--- src/rtl/fifo_buf_to_uart_pkg.sv ---
// Shared UART definitions: frame geometry, default bit timing and the
// serializer state encoding.
package uart_pkg;

    localparam int UART_DATA_BITS            = 8;
    localparam int UART_DEFAULT_CLKS_PER_BIT = 434;

    typedef enum logic [1:0] {
        S_IDLE,
        S_START,
        S_DATA,
        S_STOP
    } ser_state_e;

endpackage : uart_pkg

--- src/rtl/fifo_buf_to_uart_if.sv ---
// FIFO reader handshake bundle. The master side issues the read trigger;
// the slave side is the FIFO reader that answers with rd_done/rd_data.
interface fifo_buf_to_uart_if;
    import uart_pkg::*;

    logic                      rd_rdy;
    logic                      rd_done;
    logic [UART_DATA_BITS-1:0] rd_data;
    logic                      is_empty;
    logic                      rd_trigger;

    modport master (
        input  rd_rdy,
        input  rd_done,
        input  rd_data,
        input  is_empty,
        output rd_trigger
    );

    modport slave (
        output rd_rdy,
        output rd_done,
        output rd_data,
        output is_empty,
        input  rd_trigger
    );

endinterface : fifo_buf_to_uart_if

--- src/rtl/fifo_buf_to_uart_tx_serializer.sv ---
// UART 8N1 serializer: one start bit, eight data bits LSB first, one stop bit,
// each held CLKS_PER_BIT cycles. tx is registered from the current state.
module uart_tx_serializer
    import uart_pkg::*;
#(
    parameter int CLKS_PER_BIT = UART_DEFAULT_CLKS_PER_BIT
) (
    input  logic                      clk,
    input  logic                      reset,
    input  logic                      tx_start,
    input  logic [UART_DATA_BITS-1:0] data,
    output logic                      tx,
    output logic                      done
);

    localparam int unsigned      CNT_W    = $clog2(CLKS_PER_BIT);
    localparam logic [CNT_W-1:0] CNT_MAX  = CNT_W'(CLKS_PER_BIT - 1);
    localparam logic [2:0]       LAST_BIT = 3'(UART_DATA_BITS - 1);

    ser_state_e       state_q, state_d;
    logic [CNT_W-1:0] cnt_q, cnt_d;
    logic [2:0]       bit_idx_q, bit_idx_d;
    logic             tx_q, tx_d;
    logic             done_q, done_d;
    logic             bit_tc;

    assign bit_tc = (cnt_q == CNT_MAX);

    always_ff @(posedge clk) begin
        if (reset) begin
            state_q   <= S_IDLE;
            cnt_q     <= '0;
            bit_idx_q <= '0;
            tx_q      <= 1'b1;
            done_q    <= 1'b0;
        end else begin
            state_q   <= state_d;
            cnt_q     <= cnt_d;
            bit_idx_q <= bit_idx_d;
            tx_q      <= tx_d;
            done_q    <= done_d;
        end
    end

    always_comb begin
        state_d   = state_q;
        cnt_d     = cnt_q;
        bit_idx_d = bit_idx_q;
        tx_d      = 1'b1;
        done_d    = 1'b0;

        unique case (state_q)
            S_IDLE: begin
                cnt_d     = '0;
                bit_idx_d = '0;
                if (tx_start) begin
                    state_d = S_START;
                end
            end
            S_START: begin
                tx_d = 1'b0;
                if (bit_tc) begin
                    cnt_d   = '0;
                    state_d = S_DATA;
                end else begin
                    cnt_d = cnt_q + 1'b1;
                end
            end
            S_DATA: begin
                tx_d = data[bit_idx_q];
                if (bit_tc) begin
                    cnt_d = '0;
                    if (bit_idx_q == LAST_BIT) begin
                        state_d = S_STOP;
                    end else begin
                        bit_idx_d = bit_idx_q + 3'd1;
                    end
                end else begin
                    cnt_d = cnt_q + 1'b1;
                end
            end
            S_STOP: begin
                if (bit_tc) begin
                    cnt_d   = '0;
                    state_d = S_IDLE;
                    done_d  = 1'b1;
                end else begin
                    cnt_d = cnt_q + 1'b1;
                end
            end
            default: state_d = S_IDLE;
        endcase
    end

    assign tx   = tx_q;
    assign done = done_q;

endmodule : uart_tx_serializer

--- src/rtl/fifo_buf_to_uart.sv ---
// Drains the outbound FIFO one byte at a time: one read handshake, then one
// UART frame, strictly in sequence.
module fifo_buf_to_uart
    import uart_pkg::*;
#(
    parameter int CLKS_PER_BIT = UART_DEFAULT_CLKS_PER_BIT
) (
    input  logic               clk,
    input  logic               reset,
    fifo_buf_to_uart_if.master rd,
    output logic               tx,
    output logic               busy,
    output logic               tx_done
);

    typedef enum logic [2:0] {
        IDLE,
        RD_TRIGGER,
        RD_WAIT_DONE,
        TX_START,
        TX_WAIT_DONE
    } rd_state_e;

    rd_state_e                 state_q, state_d;
    logic [UART_DATA_BITS-1:0] byte_q, byte_d;
    logic                      trigger;
    logic                      tx_start;
    logic                      ser_done;

    always_ff @(posedge clk) begin
        if (reset) begin
            state_q <= IDLE;
            byte_q  <= '0;
        end else begin
            state_q <= state_d;
            byte_q  <= byte_d;
        end
    end

    // The byte register only loads in RD_WAIT_DONE, so it holds for the whole frame.
    always_comb begin
        state_d  = state_q;
        byte_d   = byte_q;
        trigger  = 1'b0;
        tx_start = 1'b0;

        unique case (state_q)
            IDLE: begin
                if (rd.rd_rdy && !rd.is_empty) begin
                    state_d = RD_TRIGGER;
                end
            end
            RD_TRIGGER: begin
                trigger = 1'b1;
                if (!rd.rd_rdy) begin
                    state_d = RD_WAIT_DONE;
                end
            end
            RD_WAIT_DONE: begin
                if (rd.rd_done) begin
                    byte_d  = rd.rd_data;
                    state_d = TX_START;
                end
            end
            TX_START: begin
                tx_start = 1'b1;
                state_d  = TX_WAIT_DONE;
            end
            TX_WAIT_DONE: begin
                if (ser_done) begin
                    state_d = IDLE;
                end
            end
            default: state_d = IDLE;
        endcase
    end

    uart_tx_serializer #(
        .CLKS_PER_BIT(CLKS_PER_BIT)
    ) u_ser (
        .clk     (clk),
        .reset   (reset),
        .tx_start(tx_start),
        .data    (byte_q),
        .tx      (tx),
        .done    (ser_done)
    );

    assign rd.rd_trigger = trigger;
    assign busy          = (state_q != IDLE);
    assign tx_done       = ser_done;

endmodule : fifo_buf_to_uart

--- src/flat_wrapper.sv ---
// flat-port wrapper written by rule: the top's interface ports become plain ports
module fifo_buf_to_uart_flat import uart_pkg::*;
#(
    parameter int CLKS_PER_BIT = UART_DEFAULT_CLKS_PER_BIT
)
  (clk, reset, tx, busy, tx_done, rd_rd_rdy, rd_rd_done, rd_rd_data, rd_is_empty, rd_rd_trigger);
  fifo_buf_to_uart_if rd_i ();
  input  logic clk;
  input  logic reset;
  output logic tx;
  output logic busy;
  output logic tx_done;
  input wire logic [$bits(rd_i.rd_rdy)-1:0] rd_rd_rdy;
  input wire logic [$bits(rd_i.rd_done)-1:0] rd_rd_done;
  input wire logic [$bits(rd_i.rd_data)-1:0] rd_rd_data;
  input wire logic [$bits(rd_i.is_empty)-1:0] rd_is_empty;
  output wire logic [$bits(rd_i.rd_trigger)-1:0] rd_rd_trigger;
  assign rd_i.rd_rdy = rd_rd_rdy;
  assign rd_i.rd_done = rd_rd_done;
  assign rd_i.rd_data = rd_rd_data;
  assign rd_i.is_empty = rd_is_empty;
  assign rd_rd_trigger = rd_i.rd_trigger;
  fifo_buf_to_uart #(.CLKS_PER_BIT(CLKS_PER_BIT)) u_core (.clk(clk), .reset(reset), .rd(rd_i), .tx(tx), .busy(busy), .tx_done(tx_done));
endmodule
--- config.mk ---
export PLATFORM = ihp-sg13g2
export DESIGN_NAME = fifo_buf_to_uart_flat
export DESIGN_NICKNAME = d
export VERILOG_FILES = /design/src/rtl/fifo_buf_to_uart_pkg.sv /design/src/rtl/fifo_buf_to_uart_if.sv /design/src/rtl/fifo_buf_to_uart_tx_serializer.sv /design/src/rtl/fifo_buf_to_uart.sv /design/src/flat_wrapper.sv
export SDC_FILE = /design/constraint.sdc
export NUM_CORES = 1
export LEC_CHECK = 0
export BUFFER_PORTS_ARGS = -buffer_cell sg13g2_buf_2
export CORE_MARGIN = 22
export CORE_UTILIZATION = 51
export DETAILED_ROUTE_END_ITERATION = 12
export HOLD_SLACK_MARGIN = 0.05
export PLACE_DENSITY = 0.79
export REMOVE_ABC_BUFFERS = 1
export SLEW_MARGIN = 20
export SYNTH_ARGS = -nofsm -noshare
export SYNTH_HDL_FRONTEND = slang
export SYNTH_SLANG_ARGS = --single-unit
export TNS_END_PERCENT = 10
--- constraint.sdc ---
create_clock -name clk -period 0.9 [get_ports clk]
set_input_delay 0.135 -clock clk [delete_from_list [all_inputs] [get_ports clk]]
set_output_delay 0.135 -clock clk [all_outputs]
set_load 0.05 [all_outputs]
### Yosys cells after proc, flatten, opt, wreduce, memory -nomap -nowiden

Cells that the tools add are included.

* add/subtract/negate cells: 2
* $lt $le $gt $ge: 1
* equal/unequal tests: 19
* mux-type cells: 22
* bitwise operators: 1
* reductions and logical operators: 12

Operator list (number)
* $mux W3: 6
* $pmux W9 S2: 1
* $ne A2 B2 Y1 const B: 8
* $pmux W3 S5: 1
* $mux W2: 5
* $add A9 B1 Y9 const B: 1
* $eq A9 B9 Y1 const B: 1
* $mux W9: 1
* $pmux W2 S4: 1
* $eq A3 B2 Y1 const B: 2
* $eq A3 B3 Y1 const B: 2
* $pmux W3 S2: 1
* $reduce_and A5 Y1: 1
* $eq A2 B2 Y1 const B: 2
* $lt A3 B4 Y1 const B: 1
* $mux W1: 4
* $ne A2 B1 Y1 const B: 2
* $reduce_and A4 Y1: 1
* $add A3 B1 Y3 const B: 1
* $bmux W1 S3: 1
* $eq A3 B1 Y1 const B: 1
* $logic_not A3 Y1: 1
* $reduce_and A3 Y1: 1
* $reduce_bool A3 Y1: 1
* 10 further kinds: 10

* bits in registers: 27
* output and inout port bits: 4
* logic and storage cells: 64

### Depth between registers and ports, before layout

* depth in word-level cells: 4
* gate-level depth with buffers: 5

### By module

Synthesis repeated with hierarchy kept, for this count alone.

* cells, all modules: 151
* area, all modules: 2522.0 um^2

By module, submodules not included
* uart_tx_serializer: times used 1, cells each 89, area each 1516.8 um^2, sequential area each 783.8 um^2
* fifo_buf_to_uart: times used 1, cells each 62, area each 1005.2 um^2, sequential area each 538.9 um^2

### Worst setup path before layout

Ideal clock, no wire load.

* path kind: flip-flop to output port
* from: reg u_core.state_q[0]
* to: out rd_rd_trigger
* arrival time: 0.780 ns
* setup slack: -0.015 ns
* cell stages (with the launch flop): 3
* cell sequence: dfrbpq_1 -> inv_1 -> nor3_1

* longest elaborated chain between the ends: 2

RTL lines
* start: declaration: line fifo_buf_to_uart.sv:24 `rd_state_e state_q, state_d;`
* start signal: assignment: line fifo_buf_to_uart.sv:35 `state_q <= state_d;`
* $eq A3 B1 Y1: line fifo_buf_to_uart.sv:47 `unique case (state_q)`
* $mux W1: line fifo_buf_to_uart.sv:47
* end: declaration: line flat_wrapper.sv:17 `output wire logic [$bits(rd_i.rd_trigger)-1:0] rd_rd_trigger;`

Every way passes these cells.

### Worst setup path after layout

* from: reg u_core.u_ser.cnt_q[3]
* to: reg u_core.u_ser.state_q[1]

* longest elaborated chain between the ends: 3
* elaborated cells on any way between the ends: 5

RTL lines
* start: declaration: line fifo_buf_to_uart_tx_serializer.sv:21 `logic [CNT_W-1:0] cnt_q, cnt_d;`
* start signal: assignment: line fifo_buf_to_uart_tx_serializer.sv:38 `cnt_q <= cnt_d;`
* $eq A9 B9 Y1 *: line fifo_buf_to_uart_tx_serializer.sv:27 `assign bit_tc = (cnt_q == CNT_MAX);`
* $ne A2 B2 Y1 (no source line)
* $reduce_and A5 Y1 (no source line) *
* end signal: assignment: line fifo_buf_to_uart_tx_serializer.sv:37 `state_q <= state_d;`
* end: declaration: line fifo_buf_to_uart_tx_serializer.sv:20 `ser_state_e state_q, state_d;`

Every way passes the cells marked *; elsewhere a longest branch is shown, timed or not.
A chain may end at the register's enable or synchronous reset.

==> flow_summary.json <==
{
  "status": "finished, violations left",
  "violations": "setup timing",
  "critPathArrivalTime_ps": 1070,
  "worst_slack_ps": -83.57,
  "cts_buffer_depth": 2,
  "hold_path_class": "in2reg",
  "place.gp.congestion": 0.4871,
  "cts-root-buf": "buf_2",
  "start_util": 0.5228,
  "die_h_um": 113.4,
  "finalNetCount": 230,
  "viasPerCell": 5.282,
  "leakage_uw": 0.1171,
  "ys_ff_latch": 27,
  "die_width_um": 113.4,
  "ant_nets": 0,
  "layout_common_cells": "27 x tiehi, 25 x buf_2, 25 x dfrbpq_1",
  "clock_latency_ps": 210,
  "numCtsBuffers": 5,
  "antenna_cells": 0,
  "setup_viol_count_final": 14,
  "syn_avg_cell_area_um2": 17.07,
  "clock-skew-final_ps": 11.27,
  "slew_headroom": 0.9085,
  "design.core.area_um2": 4703,
  "required_ps": 980,
  "cts_tree": "built",
  "avgRoutedWirePerCell_um": 18.01,
  "holdBufCountCts": 0,
  "drv_slew": 0,
  "port-buffer-count": 16,
  "drive_gt1_frac": 0.1713,
  "syn_area_um2": 2459,
  "overflow": 0,
  "path_class": "reg2reg",
  "clk_pin_slew_ps": 80,
  "drt_iter0_markers": 90,
  "drv_fanout": 0,
  "p_per_area_nw_per_um2": 674.4,
  "drv_cap": 0,
  "r2r_slack_ps": -80,
  "fin_crit_sh": 1.093,
  "grt_pass1_wl_um": 6328,
  "htreeDepth": 2,
  "grt_max_degree": 9,
  "firstDrtPassIters": 4,
  "period_minus_slack_ps": 983.6,
  "synthCells": 144,
  "yosysWarnings": 1,
  "place_hpwl_um": 3125,
  "final_common_cell": "tiehi",
  "fp-row-count": 18,
  "totalPowerFinal_uw": 2064,
  "finalSetupTns_ps": -592.0,
  "vias": 1141,
  "worstSetupStartpointType": "register",
  "synthFlopType": "dfrbpq_1",
  "n_tap_cell": 0,
  "clock-sinks": 27,
  "worst_pin_slew_ps": 229.4,
  "remaining_drc_errors": 0,
  "area_delta_synth_final_pct": 24.50,
  "grt.total_usage": 0.04561,
  "end_kind": "register",
  "dieArea_um2": 12870,
  "antenna_found_initial": 0,
  "synth_cell_types": 28,
  "hold_viol_final": 0,
  "routed_wl_um": 3891,
  "critPathMaxFanout": 5,
  "first_global_vias": 1106,
  "boundaryPins": 17,
  "rsz0062_at_grt": "true",
  "yosysSeqAreaShare": 0.5380,
  "fmax_mhz": 1017,
  "peakVddDrop_mv": 4.471
}
-- timing repair --
action,4_1_cts,5_1_grt
pin swaps,7,2
gates resized for setup,10,2
endpoints found under the setup margin,18,23
endpoints found under the hold margin,0,0
setup buffers,1,4
-- metal layers --
layer   track usage  up-vias  wire length (um)
Metal1            -      624                 -
Metal2       0.1321      497              2323
Metal3      0.06010       20              1462
Metal4            0        0               105
Metal5            0        -                 0
-- synth_stat cells (3+ instances only) --
master | count | area, um^2
dfrbpq_1 | 27 | 1323
nor2_1 | 16 | 116.1
nand2_1 | 14 | 101.6
a21oi_1 | 12 | 108.9
inv_1 | 11 | 59.88
nand2b_1 | 9 | 81.65
o21ai_1 | 8 | 72.58
nor3_1 | 7 | 63.50
xnor2_1 | 6 | 87.09
nand3_1 | 4 | 36.29
nand4_1 | 3 | 32.66
xor2_1 | 3 | 43.55
-- cell type report --
| type | instances | area [um^2] |
|---|---|---|
| Fill cell | 228 | 1642 |
| Sequential cell | 27 | 1326 |
| Multi-Input combinational cell | 100 | 1040 |
| Timing Repair Buffer | 44 | 379.2 |
| Tie cell | 27 | 196.0 |
| Inverter | 12 | 68.95 |
| Clock buffer | 5 | 45.36 |
| Clock inverter | 1 | 5.443 |
-- state kept, by name, summed over array words and instances (netlist names) --
signal	count
u_core.u_ser.tx	1
u_core.byte_q	8
u_core.u_ser.bit_idx_q	3
u_core.u_ser.state_q	2
u_core.u_ser.done	1
u_core.state_q	3
u_core.u_ser.cnt_q	9
-- report_power, final --
part	total [uW]	switching [uW]	internal [uW]
Sequential	1620	3.77	1610
Combinational	103	60.9	42.1
Clock	344	229	115
Total	2060	294	1770
-- worst paths after layout --
| check | from | end | depth (start not counted) |
|---|---|---|---|
| max | u_core.u_ser.cnt_q[3]$_SDFF_PP0_ | u_core.u_ser.state_q[1]$_SDFFE_PP0P_ | 4 |
| min | reset | u_core.byte_q[7]$_SDFFE_PP0P_ | 2 |
| max reg2reg | u_core.u_ser.cnt_q[3]$_SDFF_PP0_ | u_core.u_ser.state_q[1]$_SDFFE_PP0P_ | 4 |
| min reg2reg | u_core.byte_q[6]$_SDFFE_PP0P_ | u_core.byte_q[6]$_SDFFE_PP0P_ | 2 |
-- metrics by stage --
step	instance area (um^2)	hold WS, ps	cells	utilization	setup slack, ps
4_1_cts	3028	66.55	212	0.6439	-93.86
6_report	3061	81.71	216	0.6508	-83.57
2_1_floorplan	2615	187.7	166	-	-65.64
3_5_place_dp	2930	292.7	205	0.6231	-66.32
3_3_place_gp	2930	291.4	205	0.6231	-30.55
5_1_grt	3061	53.67	216	0.6508	-145.5
-- kinds of logic (layout without fill, tap and decap cells) --
kind of cell | Yosys count | in the layout | share of synthesized area
other | 1 | 27 | 0.002952
DFF | 27 | 27 | 0.5380
xor gates and xnor gates | 9 | 9 | 0.05314
AOI/OAI and AO/OA | 21 | 21 | 0.07821
buffers and inverters | 16 | 62 | 0.04059
and+or+nand+nor | 67 | 67 | 0.2487
muxes | 3 | 3 | 0.03838
-- worst max-delay path, stage by stage (launching register included) --
cell and delay (ps):
dfrbpq_1 220, or4_1 280, or3_1 190, xnor2_1 110, nor2_1 60
(Power assumes the default switching activity.)
